`src/rtl/line_buffer_controller_pkg.sv`:
```
// line_buffer_controller_pkg: shared state encoding, default geometry and row-index helper
package line_buffer_controller_pkg;
    localparam int DEF_FIFO_ADDR_WIDTH      = 4;
    localparam int DEF_FIFO_DATA_WIDTH      = 8;
    localparam int DEF_FIFO_COMPONENT_COUNT = 6;
    localparam int DEF_FRAME_WIDTH          = 10;
    localparam int DEF_FRAME_HEIGHT         = 10;
    localparam int COORD_WIDTH              = 16;

    typedef enum logic [1:0] {IDLE, FILL, STREAM, DONE} lbc_state_t;

    function automatic int unsigned wrap_inc(input int unsigned v, input int unsigned n);
        return (v + 1 == n) ? 0 : v + 1;
    endfunction
endpackage

```
`src/rtl/line_buffer_controller_if.sv`:
```
// line_buffer_controller_if: pixel handshake and row-buffer control bundle
interface line_buffer_controller_if
    import line_buffer_controller_pkg::*;
#(
    parameter int FIFO_ADDR_WIDTH      = DEF_FIFO_ADDR_WIDTH,
    parameter int FIFO_DATA_WIDTH      = DEF_FIFO_DATA_WIDTH,
    parameter int FIFO_COMPONENT_COUNT = DEF_FIFO_COMPONENT_COUNT
);
    logic                                    i_start;
    logic                                    i_pixel_valid;
    logic [FIFO_DATA_WIDTH-1:0]              i_pixel;
    logic                                    o_ready;
    logic [FIFO_COMPONENT_COUNT-1:0]         o_row_wr_en;
    logic [FIFO_COMPONENT_COUNT-1:0]         o_row_rd_en;
    logic [FIFO_ADDR_WIDTH-1:0]              o_addr;
    logic [FIFO_DATA_WIDTH-1:0]              o_wr_data;
    logic [$clog2(FIFO_COMPONENT_COUNT)-1:0] o_top_row;
    logic [COORD_WIDTH-1:0]                  o_xcoord;
    logic [COORD_WIDTH-1:0]                  o_ycoord;
    logic                                    o_window_valid;
    logic                                    o_frame_done;

    modport master (
        output i_start, i_pixel_valid, i_pixel,
        input  o_ready, o_row_wr_en, o_row_rd_en, o_addr, o_wr_data, o_top_row,
               o_xcoord, o_ycoord, o_window_valid, o_frame_done
    );

    modport slave (
        input  i_start, i_pixel_valid, i_pixel,
        output o_ready, o_row_wr_en, o_row_rd_en, o_addr, o_wr_data, o_top_row,
               o_xcoord, o_ycoord, o_window_valid, o_frame_done
    );
endinterface

```
`src/rtl/line_buffer_controller_frame_coord_counter.sv`:
```
// frame_coord_counter: column/line counters and circular write-row index
module frame_coord_counter
    import line_buffer_controller_pkg::*;
#(
    parameter int X_WIDTH     = DEF_FIFO_ADDR_WIDTH,
    parameter int ROWS        = DEF_FIFO_COMPONENT_COUNT,
    parameter int FRAME_WIDTH = DEF_FRAME_WIDTH,
    parameter int ROW_WIDTH   = $clog2(ROWS)
) (
    input  logic                   clk,
    input  logic                   reset_n,
    input  logic                   clear,
    input  logic                   advance,
    output logic [X_WIDTH-1:0]     x,
    output logic [COORD_WIDTH-1:0] y,
    output logic [ROW_WIDTH-1:0]   wr_row,
    output logic                   line_end
);
    logic [X_WIDTH-1:0]     x_q, x_d;
    logic [COORD_WIDTH-1:0] y_q, y_d;
    logic [ROW_WIDTH-1:0]   wr_row_q, wr_row_d;
    logic                   wrap;

    assign line_end = x_q == X_WIDTH'(FRAME_WIDTH - 1);
    assign wrap     = advance && line_end;
    assign x        = x_q;
    assign y        = y_q;
    assign wr_row   = wr_row_q;

    always_comb begin
        x_d      = clear ? '0 : advance ? (line_end ? '0 : x_q + 1'b1) : x_q;
        y_d      = clear ? '0 : wrap ? y_q + 1'b1 : y_q;
        wr_row_d = clear ? '0 : wrap ? ROW_WIDTH'(wrap_inc(32'(wr_row_q), ROWS)) : wr_row_q;
    end

    always_ff @(posedge clk or negedge reset_n)
        if (!reset_n) begin
            x_q      <= '0;
            y_q      <= '0;
            wr_row_q <= '0;
        end else begin
            x_q      <= x_d;
            y_q      <= y_d;
            wr_row_q <= wr_row_d;
        end
endmodule

```
`src/rtl/line_buffer_controller.sv`:
```
// line_buffer_controller: sequences pixel writes/reads over a ring of row buffers and flags full windows
module line_buffer_controller
    import line_buffer_controller_pkg::*;
#(
    parameter int FIFO_ADDR_WIDTH      = DEF_FIFO_ADDR_WIDTH,
    parameter int FIFO_DATA_WIDTH      = DEF_FIFO_DATA_WIDTH,
    parameter int FIFO_COMPONENT_COUNT = DEF_FIFO_COMPONENT_COUNT,
    parameter int FRAME_WIDTH          = DEF_FRAME_WIDTH,
    parameter int FRAME_HEIGHT         = DEF_FRAME_HEIGHT
) (
    input logic                     clk,
    input logic                     reset_n,
    line_buffer_controller_if.slave bus
);
    localparam int RW = $clog2(FIFO_COMPONENT_COUNT);

    lbc_state_t                      state_q, state_d;
    logic                            ready_q, ready_d;
    logic [FIFO_COMPONENT_COUNT-1:0] wr_en_q, wr_en_d;
    logic [FIFO_COMPONENT_COUNT-1:0] rd_en_q, rd_en_d;
    logic [FIFO_ADDR_WIDTH-1:0]      addr_q, addr_d;
    logic [FIFO_DATA_WIDTH-1:0]      wr_data_q, wr_data_d;
    logic [RW-1:0]                   top_row_q, top_row_d;
    logic [COORD_WIDTH-1:0]          xcoord_q, xcoord_d;
    logic [COORD_WIDTH-1:0]          ycoord_q, ycoord_d;
    logic                            window_valid_q, window_valid_d;
    logic                            frame_done_q, frame_done_d;

    logic [FIFO_ADDR_WIDTH-1:0]      x;
    logic [COORD_WIDTH-1:0]          y;
    logic [RW-1:0]                   wr_row;
    logic                            line_end;
    logic                            start, accept, last, streaming, filled;
    logic [FIFO_COMPONENT_COUNT-1:0] row_oh;

    assign start     = bus.i_start && state_q == IDLE;
    assign accept    = bus.i_pixel_valid && ready_q;
    assign last      = line_end && y == COORD_WIDTH'(FRAME_HEIGHT - 1);
    assign streaming = state_q == STREAM;
    assign filled    = y >= COORD_WIDTH'(FIFO_COMPONENT_COUNT - 1);
    assign row_oh    = FIFO_COMPONENT_COUNT'(1) << wr_row;

    frame_coord_counter #(
        .X_WIDTH    (FIFO_ADDR_WIDTH),
        .ROWS       (FIFO_COMPONENT_COUNT),
        .FRAME_WIDTH(FRAME_WIDTH),
        .ROW_WIDTH  (RW)
    ) u_coord (
        .clk     (clk),
        .reset_n (reset_n),
        .clear   (start),
        .advance (accept),
        .x       (x),
        .y       (y),
        .wr_row  (wr_row),
        .line_end(line_end)
    );

    // STREAM begins with the pixel after the wrap into the last fill line, since the state is sampled per pixel
    always_comb begin
        state_d        = start ? FILL :
                         state_q == DONE ? IDLE :
                         !accept ? state_q :
                         last ? DONE :
                         (state_q == FILL && line_end && y == COORD_WIDTH'(FIFO_COMPONENT_COUNT - 2)) ? STREAM :
                         state_q;
        ready_d        = state_d == FILL || state_d == STREAM;
        wr_en_d        = accept ? row_oh : '0;
        rd_en_d        = (accept && streaming) ? ~row_oh : '0;
        addr_d         = accept ? x : addr_q;
        wr_data_d      = accept ? bus.i_pixel : wr_data_q;
        xcoord_d       = accept ? COORD_WIDTH'(x) : xcoord_q;
        ycoord_d       = accept ? y : ycoord_q;
        top_row_d      = start ? '0 : !accept ? top_row_q :
                         filled ? RW'(wrap_inc(32'(wr_row), FIFO_COMPONENT_COUNT)) : '0;
        window_valid_d = accept && streaming && 32'(x) >= FIFO_COMPONENT_COUNT - 1;
        frame_done_d   = accept && last;
    end

    always_ff @(posedge clk or negedge reset_n)
        if (!reset_n) begin
            state_q        <= IDLE;
            ready_q        <= 1'b0;
            wr_en_q        <= '0;
            rd_en_q        <= '0;
            addr_q         <= '0;
            wr_data_q      <= '0;
            top_row_q      <= '0;
            xcoord_q       <= '0;
            ycoord_q       <= '0;
            window_valid_q <= 1'b0;
            frame_done_q   <= 1'b0;
        end else begin
            state_q        <= state_d;
            ready_q        <= ready_d;
            wr_en_q        <= wr_en_d;
            rd_en_q        <= rd_en_d;
            addr_q         <= addr_d;
            wr_data_q      <= wr_data_d;
            top_row_q      <= top_row_d;
            xcoord_q       <= xcoord_d;
            ycoord_q       <= ycoord_d;
            window_valid_q <= window_valid_d;
            frame_done_q   <= frame_done_d;
        end

    assign bus.o_ready        = ready_q;
    assign bus.o_row_wr_en    = wr_en_q;
    assign bus.o_row_rd_en    = rd_en_q;
    assign bus.o_addr         = addr_q;
    assign bus.o_wr_data      = wr_data_q;
    assign bus.o_top_row      = top_row_q;
    assign bus.o_xcoord       = xcoord_q;
    assign bus.o_ycoord       = ycoord_q;
    assign bus.o_window_valid = window_valid_q;
    assign bus.o_frame_done   = frame_done_q;
endmodule
```
`src/flat_wrapper.sv`:
```
// flat-port wrapper written by rule: the top's interface ports become plain ports
module line_buffer_controller_flat import line_buffer_controller_pkg::*;
#(
    parameter int FIFO_ADDR_WIDTH      = DEF_FIFO_ADDR_WIDTH,
    parameter int FIFO_DATA_WIDTH      = DEF_FIFO_DATA_WIDTH,
    parameter int FIFO_COMPONENT_COUNT = DEF_FIFO_COMPONENT_COUNT,
    parameter int FRAME_WIDTH          = DEF_FRAME_WIDTH,
    parameter int FRAME_HEIGHT         = DEF_FRAME_HEIGHT
)
  (clk, reset_n, bus_i_start, bus_i_pixel_valid, bus_i_pixel, bus_o_ready, bus_o_row_wr_en, bus_o_row_rd_en, bus_o_addr, bus_o_wr_data, bus_o_top_row, bus_o_xcoord, bus_o_ycoord, bus_o_window_valid, bus_o_frame_done);
  line_buffer_controller_if #(.FIFO_ADDR_WIDTH(FIFO_ADDR_WIDTH), .FIFO_DATA_WIDTH(FIFO_DATA_WIDTH), .FIFO_COMPONENT_COUNT(FIFO_COMPONENT_COUNT)) bus_i ();
  input logic clk;
  input logic reset_n;
  input wire logic [$bits(bus_i.i_start)-1:0] bus_i_start;
  input wire logic [$bits(bus_i.i_pixel_valid)-1:0] bus_i_pixel_valid;
  input wire logic [$bits(bus_i.i_pixel)-1:0] bus_i_pixel;
  output wire logic [$bits(bus_i.o_ready)-1:0] bus_o_ready;
  output wire logic [$bits(bus_i.o_row_wr_en)-1:0] bus_o_row_wr_en;
  output wire logic [$bits(bus_i.o_row_rd_en)-1:0] bus_o_row_rd_en;
  output wire logic [$bits(bus_i.o_addr)-1:0] bus_o_addr;
  output wire logic [$bits(bus_i.o_wr_data)-1:0] bus_o_wr_data;
  output wire logic [$bits(bus_i.o_top_row)-1:0] bus_o_top_row;
  output wire logic [$bits(bus_i.o_xcoord)-1:0] bus_o_xcoord;
  output wire logic [$bits(bus_i.o_ycoord)-1:0] bus_o_ycoord;
  output wire logic [$bits(bus_i.o_window_valid)-1:0] bus_o_window_valid;
  output wire logic [$bits(bus_i.o_frame_done)-1:0] bus_o_frame_done;
  assign bus_i.i_start = bus_i_start;
  assign bus_i.i_pixel_valid = bus_i_pixel_valid;
  assign bus_i.i_pixel = bus_i_pixel;
  assign bus_o_ready = bus_i.o_ready;
  assign bus_o_row_wr_en = bus_i.o_row_wr_en;
  assign bus_o_row_rd_en = bus_i.o_row_rd_en;
  assign bus_o_addr = bus_i.o_addr;
  assign bus_o_wr_data = bus_i.o_wr_data;
  assign bus_o_top_row = bus_i.o_top_row;
  assign bus_o_xcoord = bus_i.o_xcoord;
  assign bus_o_ycoord = bus_i.o_ycoord;
  assign bus_o_window_valid = bus_i.o_window_valid;
  assign bus_o_frame_done = bus_i.o_frame_done;
  line_buffer_controller #(.FIFO_ADDR_WIDTH(FIFO_ADDR_WIDTH), .FIFO_DATA_WIDTH(FIFO_DATA_WIDTH), .FIFO_COMPONENT_COUNT(FIFO_COMPONENT_COUNT), .FRAME_WIDTH(FRAME_WIDTH), .FRAME_HEIGHT(FRAME_HEIGHT)) u_core (.clk(clk), .reset_n(reset_n), .bus(bus_i));
endmodule
```
`config.mk`:
```
export PLATFORM = asap7
export DESIGN_NAME = line_buffer_controller_flat
export DESIGN_NICKNAME = d
export VERILOG_FILES = /design/src/rtl/line_buffer_controller_pkg.sv /design/src/rtl/line_buffer_controller_if.sv /design/src/rtl/line_buffer_controller_frame_coord_counter.sv /design/src/rtl/line_buffer_controller.sv /design/src/flat_wrapper.sv
export SDC_FILE = /design/constraint.sdc
export NUM_CORES = 1
export LEC_CHECK = 0
export BUFFER_PORTS_ARGS = -buffer_cell BUFx2_ASAP7_75t_R
export CAP_MARGIN = 20
export CORE_MARGIN = 0.5
export CORE_UTILIZATION = 41
export CORNER = BC
export DETAILED_ROUTE_END_ITERATION = 7
export HOLD_SLACK_MARGIN = 6.0
export PLACE_DENSITY_LB_ADDON = 0.1
export SETUP_SLACK_MARGIN = 10.0
export SLEW_MARGIN = 20
export SYNTH_ARGS = -nofsm -noshare
export SYNTH_HDL_FRONTEND = slang
export SYNTH_SLANG_ARGS = --single-unit
```
`constraint.sdc`:
```
# times in ps, capacitances in fF
create_clock -name clk -period 260 [get_ports clk]
set_input_delay 65 -clock clk [delete_from_list [all_inputs] [get_ports clk]]
set_output_delay 65 -clock clk [all_outputs]
set_load 5 [all_outputs]
```
==> out/summary.txt, run 1 <==
Result of the run -> complete, no violations
Cell at the root of the clock tree -> BUFx4_ASAP7_75t_R
Cts hold-fix bufs -> 0
Vertical die dimension -> 12.2 um
Element type at the critical path end -> flip-flop
Part of the cycle the worst path needs -> 89.0%
Max Freq -> 4.32 GHz
Die outline width -> 12.2 um
Async set or reset register ratio after synthesis -> 100%
Setup repair after global routing missed its margin -> false
Number of gates given a new drive strength after cts -> 0
Slowest cell on the critical path -> DFFASRHQNx1_ASAP7_75t_R
Io pins -> 74
Multi-input combinational cell area -> 18.9 um^2
Number of vias in the routed layout -> 3511
Worst Path Buf+Inv -> 0
Final routed DRC violation total -> 0
Layout-stage area growth over the synthesis result -> 21.1%
Core footprint -> 124 um^2
Pwr per Cell Area -> 19600 nW/um^2
Final wirelength -> 944 um
Starting utilization of the core area -> 41.9%
DR iter-0 viols -> 58
Maximum fanout along the worst path -> 6
Prevailing post-synth register cell -> DFFASRHQNx1_ASAP7_75t_R
First-pass GRT wire length -> 1530 um
Gate count after technology mapping -> 367
Worst vdd ir -> 0.00773 V
Post-route antenna net violation count -> 0
Summed negative setup slack over all endpoints -> 0 ps
Cell-by-cell listing of the critical path -> OR4x1 -> OR4x2 -> OR5x1 -> XOR2x2 -> AND2x4
Minimum hold slack -> 23.4 ps
Delay of the slowest critical-path stage -> 55 ps
Mean area per synthesized cell -> 0.141 um^2
Post-synth cell types -> 31
Average routed wire per standard cell -> 1.62 um
Clock-pin slew reported for the worst setup and hold paths after clock tree synthesis -> 18 ps
Router iterations before antenna repair -> 2
Residual overflow from global routing -> 0
Critical Path Stages -> 5
Count of inserted antenna diode cells -> 0
Area of the mapped netlist -> 51.9 um^2
Worst relative slew slack -> 69.4%
Pwr Total -> 1.23 mW
TritonCTS Sinks -> 71
Clock network latency to the later pin of the worst-skew pair -> 46 ps
CTS max path bufs -> 2
Setup violators final -> 0
Worst-margin pin slew -> 97.8 ps
DIE AREA -> 150 um^2
Sequential area share after synthesis -> 51.9%
Total number of yosys warnings -> 1
Hold Fails Final Rpt -> 0
Commonest cells after routing, fill and taps aside -> 71 x DFFASRHQNx1_ASAP7_75t_R, 71 x TIEHIx1_ASAP7_75t_R, 69 x INVx1_ASAP7_75t_R
Nets -> 507
Number of setup buffers added after CTS -> 0
Tmin final -> 231 ps
Number of H-tree levels -> 3
Count of standard-cell rows -> 41
Hpwl dp -> 686 um
Fillcell total -> 687
Data required time at the worst endpoint -> 293 ps
Pin count of the biggest net entering global routing -> 56
Combined global-route utilization of all metal layers -> 7.94%
Data arrival at the endpoint of the critical path -> 264 ps
Number of violations of the max-capacitance limit -> 0
CTS buffer count -> 9
Startpoint class of the critical path -> flip-flop
Post-synthesis register bit count -> 71
Number of max-slew violations in the final report -> 0
Standby leakage power -> 29.5 nW
Average vias per placed instance -> 6.03
Final setup skew -> 3.26 ps
Global placement routability congestion -> 0.534
Vias in the first global route -> 3355
Type of the worst setup path -> reg2reg
CTS tree -> built
Dominant delay contributor by cell family on the critical path -> simple AND/OR/NAND/NOR gates
Fraction of the core area covered by cells at the end of the flow -> 50.7%
Depth of the worst register-to-register path -> 5
Count of input and output buffers -> 61
Min-Delay Path Class -> in2async
Sequential cell area -> 26.9 um^2
Fraction of layout cells with a size suffix above 1 -> 29.4%
==> registers in the layout, indices dropped and copies added, names as in the netlist, 4 cells and up <==
register	count
u_core.bus.o_xcoord	4
u_core.bus.o_wr_data	8
u_core.bus.o_row_rd_en	6
u_core.u_coord.x	4
u_core.bus.o_ycoord	16
u_core.bus.o_row_wr_en	6
u_core.u_coord.y	16
==> power by group <==
part           leakage (nW)  switching (mW)  internal [mW]
logic                  19.6           0.235          0.173
registers              8.03          0.0502          0.408
clock network          1.95           0.141          0.225
==> routing by layer <==
metal,track usage [%],wire (um),up-vias
M1,-,-,1359
M2,17.0,364,1931
M3,16.6,479,165
M4,1.79,55,56
M5,3.54,44,0
M6,0,0,0
M7,0,0,-
==> Yosys cell counts (4+ instances only) <==
library cell / instances / area share [%]
AND2x2_ASAP7_75t_R: 14 / 2.4
XNOR2x2_ASAP7_75t_R: 4 / 1.2
AOI21x1_ASAP7_75t_R: 4 / 0.90
OR3x1_ASAP7_75t_R: 14 / 2.4
AND3x1_ASAP7_75t_R: 24 / 4.0
OR4x1_ASAP7_75t_R: 9 / 1.8
AND5x1_ASAP7_75t_R: 5 / 1.1
INVx1_ASAP7_75t_R: 69 / 5.8
NAND2x1_ASAP7_75t_R: 17 / 2.9
OA21x2_ASAP7_75t_R: 27 / 5.3
AND4x1_ASAP7_75t_R: 11 / 2.2
NOR2x1_ASAP7_75t_R: 6 / 1.0
DFFASRHQNx1_ASAP7_75t_R: 71 / 52
AO21x1_ASAP7_75t_R: 27 / 4.6
AO32x1_ASAP7_75t_R: 4 / 0.90
BUFx2_ASAP7_75t_R: 35 / 4.9
==> logic make-up (layout without fill, tap and decap cells) <==
family	after synthesis	count (layout)	synth area share (%)
buffers and inverters	107	159	11.5
AOI/OAI and AO/OA	71	71	14.5
other	2	83	0.169
DFF	71	71	51.9
and+or+nand+nor	109	109	19.8
xor gates and xnor gates	7	7	2.16
==> cell type report <==
cell class              count  area share [%]
clock buffers              16            3.62
inverters                  69            4.81
multi-input cells         187            30.1
flip-flops and latches     71            42.9
well taps                  82            3.81
tie cells                  83            5.78
repair buffers             74            8.99
==> per-stage QoR <==
| stage | instance area [um^2] | cells | setup slack [ps] |
|---|---|---|---|
| final | 62.8 | 582 | 28.7 |
| after global placement | 60.5 | 566 | 36.3 |
| after global routing | 62.8 | 582 | 24.5 |
| after CTS | 62.8 | 582 | 30.8 |
| after floorplan | 55.4 | 448 | 38.0 |
| after detailed placement | 60.5 | 566 | 35.4 |
==> path summary, 6_finish.rpt <==
| check | startpoint | end | slack (ps) |
|---|---|---|---|
| worst max-delay path | u_core.u_coord.y[0] | u_core.u_coord.y[12] | 29 |
| worst min-delay path | reset_n | u_core.bus.o_ycoord[14] | 23 |
| worst max register to register | u_core.u_coord.y[0] | u_core.u_coord.y[12] | 29 |
| worst min register to register | u_core.bus.o_xcoord[0] | u_core.bus.o_xcoord[0] | 40 |
| max in group asynchronous | reset_n | u_core.bus.o_row_wr_en[0] | 170 |
| min in group clk | bus_i_pixel[3] | u_core.bus.o_wr_data[3] | 37 |
No activity file was read; power rests on OpenSTA's default activity.
==> inputs of run 2 (changes only) <==
--- a/config.mk
+++ b/config.mk
@@ -7,12 +7,12 @@
 export LEC_CHECK = 0
 export BUFFER_PORTS_ARGS = -buffer_cell BUFx2_ASAP7_75t_R
 export CAP_MARGIN = 20
+export CORE_ASPECT_RATIO = 0.9
 export CORE_MARGIN = 0.5
 export CORE_UTILIZATION = 41
 export CORNER = BC
 export DETAILED_ROUTE_END_ITERATION = 7
 export HOLD_SLACK_MARGIN = 6.0
-export PLACE_DENSITY_LB_ADDON = 0.1
 export SETUP_SLACK_MARGIN = 10.0
 export SLEW_MARGIN = 20
 export SYNTH_ARGS = -nofsm -noshare
==> out/summary.txt, run 2 (synthesis results as in run 1) <==
Pwr per Cell Area -> 18500 nW/um^2
Clock-pin slew reported for the worst setup and hold paths after clock tree synthesis -> 16 ps
Maximum fanout along the worst path -> 16
Post-place setup slack -> 35.2 ps
Post-route antenna net violation count -> 0
Count of standard-cell rows -> 39
Result of the run -> complete, no violations
DR iter-0 viols -> 78
Clock network latency to the later pin of the worst-skew pair -> 47 ps
Cell at the root of the clock tree -> BUFx4_ASAP7_75t_R
Cts hold-fix bufs -> 0
Final setup skew -> 3.06 ps
Vias in the first global route -> 3263
Min-Delay Path Class -> in2async
Pin count of the biggest net entering global routing -> 34
Type of the worst setup path -> reg2out
Fillcell total -> 695
Number of gates given a new drive strength after cts -> 0
Hpwl dp -> 698 um
Final worst slack -> 30.6 ps
DIE AREA -> 150 um^2
Pwr Total -> 1.15 mW
Number of vias in the routed layout -> 3598
Max Freq -> 4.36 GHz
Die outline width -> 12.9 um
Core footprint -> 124 um^2
Hold Fails Final Rpt -> 0
Setup repair after global routing missed its margin -> false
Starting utilization of the core area -> 41.8%
TritonCTS Sinks -> 71
Data arrival at the endpoint of the critical path -> 164 ps
Minimum hold slack -> 25.7 ps
Number of violations of the max-capacitance limit -> 0
Worst-margin pin slew -> 67.0 ps
Final routed DRC violation total -> 0
Dpl cell area -> 60.4 um^2
Design area -> 62.0 um^2
Tmin final -> 229 ps
CTS tree -> built
Layout-stage area growth over the synthesis result -> 19.6%
First-pass GRT wire length -> 1530 um
Nets -> 507
Non-filler cells, final -> 577
Summed negative setup slack over all endpoints -> 0 ps
Multi-input combinational cell area -> 18.9 um^2
Residual overflow from global routing -> 0
Number of H-tree levels -> 3
Number of setup buffers added after CTS -> 0
Io pins -> 74
Element type at the critical path end -> primary output
Startpoint class of the critical path -> flip-flop
Final wirelength -> 947 um
Vertical die dimension -> 11.7 um
Average routed wire per standard cell -> 1.64 um
Standby leakage power -> 28.8 nW
Commonest cells after routing, fill and taps aside -> 71 x DFFASRHQNx1_ASAP7_75t_R, 71 x TIEHIx1_ASAP7_75t_R, 69 x INVx1_ASAP7_75t_R
Count of input and output buffers -> 61
Setup violators final -> 0
Part of the cycle the worst path needs -> 88.2%
Worst vdd ir -> 0.00474 V
Combined global-route utilization of all metal layers -> 8.16%
Average vias per placed instance -> 6.24
Data required time at the worst endpoint -> 195 ps
Number of max-slew violations in the final report -> 0
CTS max path bufs -> 2
Worst relative slew slack -> 79.1%
Global placement routability congestion -> 0.537
Fraction of layout cells with a size suffix above 1 -> 29.3%
Count of inserted antenna diode cells -> 0
Router iterations before antenna repair -> 3
CTS buffer count -> 9
Sequential cell area -> 26.9 um^2
Fraction of the core area covered by cells at the end of the flow -> 50.0%
Post-placement cell count -> 562
[run 2: changes by cell type in the layout (fill, tap and decap cells not counted), sizes merged]
cell,before,now
BUF,90,89
[run 2: final timing paths]
path                                            to  cells past startpoint              startpoint  slack (ps)
max                                    bus_o_ready                      3      u_core.bus.o_ready          31
min                        u_core.bus.o_ycoord[14]                      1                 reset_n          26
max reg2reg                   u_core.u_coord.y[12]                      5     u_core.u_coord.y[0]          32
min reg2reg                 u_core.bus.o_xcoord[0]                      1  u_core.bus.o_xcoord[0]          40
max in group asynchronous   u_core.bus.o_ycoord[2]                      2                 reset_n         174
min in group clk           u_core.bus.o_wr_data[1]                      3          bus_i_pixel[1]          38
[run 2: area by class of cell]
type	instances	area share [%]
Tie cell	83	5.85
Inverter	69	4.87
Timing Repair Buffer	74	9.10
Multi-Input combinational cell	187	30.5
Sequential cell	71	43.4
Tap cell	78	3.67
Clock buffer	15	2.61
[run 2: critical path: stages (launching register included)]
cell                     delay, ps
DFFASRHQNx1_ASAP7_75t_R         39
INVx1_ASAP7_75t_R               21
BUFx3_ASAP7_75t_R               28
BUFx2_ASAP7_75t_R               25
[run 2: metal layers]
| layer | up-vias | track usage [%] | routed length (um) |
|---|---|---|---|
| M6 | 0 | 0 | 0 |
| M7 | - | 0 | 0 |
| M5 | 0 | 3.68 | 44 |
| M3 | 200 | 16.0 | 467 |
| M4 | 66 | 2.23 | 78 |
| M1 | 1358 | - | - |
| M2 | 1974 | 18.4 | 357 |
[run 2: report_power, final]
part | switching [mW] | internal [mW]
logic | 0.237 | 0.173
clock network | 0.133 | 0.145
registers | 0.0486 | 0.408
==> inputs of run 3 (changes only) <==
--- a/config.mk
+++ b/config.mk
@@ -8,7 +8,7 @@
 export BUFFER_PORTS_ARGS = -buffer_cell BUFx2_ASAP7_75t_R
 export CAP_MARGIN = 20
 export CORE_ASPECT_RATIO = 0.9
-export CORE_MARGIN = 0.5
+export CORE_MARGIN = 1.5
 export CORE_UTILIZATION = 41
 export CORNER = BC
 export DETAILED_ROUTE_END_ITERATION = 7
==> out/summary.txt, run 3 (synthesis results as in run 1) <==
Standby leakage power -> 28.9 nW
Slowest cell on the critical path -> DFFASRHQNx1_ASAP7_75t_R
Worst vdd ir -> 0.00433 V
Number of setup buffers added after CTS -> 0
Number of max-slew violations in the final report -> 0
Combined global-route utilization of all metal layers -> 6.28%
CTS max path bufs -> 2
Final worst slack -> 31.5 ps
Startpoint class of the critical path -> flip-flop
Max Freq -> 4.38 GHz
Number of violations of the max-capacitance limit -> 0
Setup violators final -> 0
Cell-by-cell listing of the critical path -> OR4x1 -> OR4x2 -> OR5x1 -> XOR2x2 -> AND2x4
Number of gates given a new drive strength after cts -> 0
Delay of the slowest critical-path stage -> 55 ps
Vertical die dimension -> 13.7 um
Capture point of the worst reg-to-reg path -> u_core.u_coord.y[12]
Worst Path Buf+Inv -> 0
First-pass GRT wire length -> 1650 um
Worst-margin pin slew -> 89.9 ps
Dominant delay contributor by cell family on the critical path -> simple AND/OR/NAND/NOR gates
Start point of the critical path -> u_core.u_coord.y[0]
Count of standard-cell rows -> 39
Pwr Total -> 1.17 mW
Vias in the first global route -> 3378
Fraction of layout cells with a size suffix above 1 -> 29.4%
Starting utilization of the core area -> 41.6%
Non-filler cells, final -> 578
Pin count of the biggest net entering global routing -> 31
Setup repair after global routing missed its margin -> false
Cts hold-fix bufs -> 0
Number of H-tree levels -> 3
Io pins -> 74
Final routed DRC violation total -> 0
Worst relative slew slack -> 71.9%
Pwr per Cell Area -> 18800 nW/um^2
Die outline width -> 14.9 um
Reg2reg start -> u_core.u_coord.y[0]
Nets -> 507
Clock-pin slew reported for the worst setup and hold paths after clock tree synthesis -> 17 ps
Type of the worst setup path -> reg2reg
Core footprint -> 125 um^2
Hold Fails Final Rpt -> 0
Part of the cycle the worst path needs -> 87.9%
Clock network latency to the later pin of the worst-skew pair -> 47 ps
Residual overflow from global routing -> 0
Router iterations before antenna repair -> 3
Critical Path Stages -> 5
Maximum fanout along the worst path -> 6
Final wirelength -> 1020 um
Data arrival at the endpoint of the critical path -> 264 ps
Element type at the critical path end -> flip-flop
Final setup skew -> 3.00 ps
DIE AREA -> 203 um^2
Result of the run -> complete, no violations
Post-placement cell count -> 562
Hpwl dp -> 768 um
Data required time at the worst endpoint -> 296 ps
Count of input and output buffers -> 61
Min-Delay Path Class -> in2async
Post-route antenna net violation count -> 0
DR iter-0 viols -> 78
TritonCTS Sinks -> 71
Count of inserted antenna diode cells -> 0
CTS tree -> built
Average vias per placed instance -> 6.15
Cell at the root of the clock tree -> BUFx4_ASAP7_75t_R
Register-to-register setup slack -> 31 ps
Tmin final -> 229 ps
Summed negative setup slack over all endpoints -> 0 ps
Depth of the worst register-to-register path -> 5
Commonest cells after routing, fill and taps aside -> 71 x DFFASRHQNx1_ASAP7_75t_R, 71 x TIEHIx1_ASAP7_75t_R, 69 x INVx1_ASAP7_75t_R
Post-place setup slack -> 29.0 ps
Average routed wire per standard cell -> 1.76 um
Global placement routability congestion -> 0.531
CTS buffer count -> 9
Critical path capture point -> u_core.u_coord.y[12]
Number of vias in the routed layout -> 3555
Layout-stage area growth over the synthesis result -> 19.8%
## run 3: cell types whose count changed in the layout (fill, tap and decap cells not counted)
cell / change
BUFx2_ASAP7_75t_R: -4
INVx4_ASAP7_75t_R: +2
INVx3_ASAP7_75t_R: +2
BUFx8_ASAP7_75t_R: +1
BUFx6f_ASAP7_75t_R: -1
BUFx3_ASAP7_75t_R: +1
## run 3: cell type report
type	count	area, um^2
Fill cell	700	62.4
Sequential cell	71	26.9
Multi-Input combinational cell	187	18.9
Timing Repair Buffer	74	5.58
Tie cell	83	3.63
Inverter	69	3.02
Tap cell	78	2.27
Clock buffer	12	1.50
Clock inverter	4	0.321
## run 3: worst register-to-register path, stage delays in order, from the launching register on
cell	delay (ps)
DFFASRHQNx1_ASAP7_75t_R	55
OR4x1_ASAP7_75t_R	39
OR4x2_ASAP7_75t_R	43
OR5x1_ASAP7_75t_R	39
XOR2x2_ASAP7_75t_R	28
AND2x4_ASAP7_75t_R	13
## run 3: per-stage QoR
step | cell area, um^2 | util [%] | hold WS [ps]
6_report | 62.2 | 49.9 | 22.1
4_1_cts | 62.2 | 49.9 | 23.1
3_5_place_dp | 60.3 | 48.4 | 40.8
2_1_floorplan | 55.4 | - | 38.1
5_1_grt | 62.2 | 49.9 | 21.0
3_3_place_gp | 60.3 | 48.4 | 39.8
## run 3: routing by layer
metal | global-route usage, % | vias to the layer above | wire length [um]
M7 | 0 | - | 0
M6 | 0 | 0 | 0
M5 | 2.34 | 0 | 52
M4 | 1.94 | 61 | 67
M3 | 13.2 | 184 | 500
M2 | 13.2 | 1951 | 394
M1 | - | 1359 | -
## run 3: worst min path at each step
| stage | cells after the start | to | start |
|---|---|---|---|
| final | 1 | u_core.bus.o_ycoord[4] | reset_n |
| after CTS | 1 | u_core.bus.o_ycoord[4] | reset_n |
| after floorplan | 1 | u_core.bus.o_xcoord[0] | u_core.bus.o_xcoord[0] |
| after global routing | 1 | u_core.bus.o_ycoord[4] | reset_n |
| after global placement | 1 | u_core.bus.o_xcoord[0] | u_core.bus.o_xcoord[0] |
| after detailed placement | 1 | u_core.bus.o_xcoord[0] | u_core.bus.o_xcoord[0] |
## run 3: power breakdown
part,switching [mW],internal [mW],total (mW)
logic,0.239,0.173,0.412
registers,0.0494,0.408,0.457
clock network,0.148,0.151,0.300
total,0.437,0.732,1.17
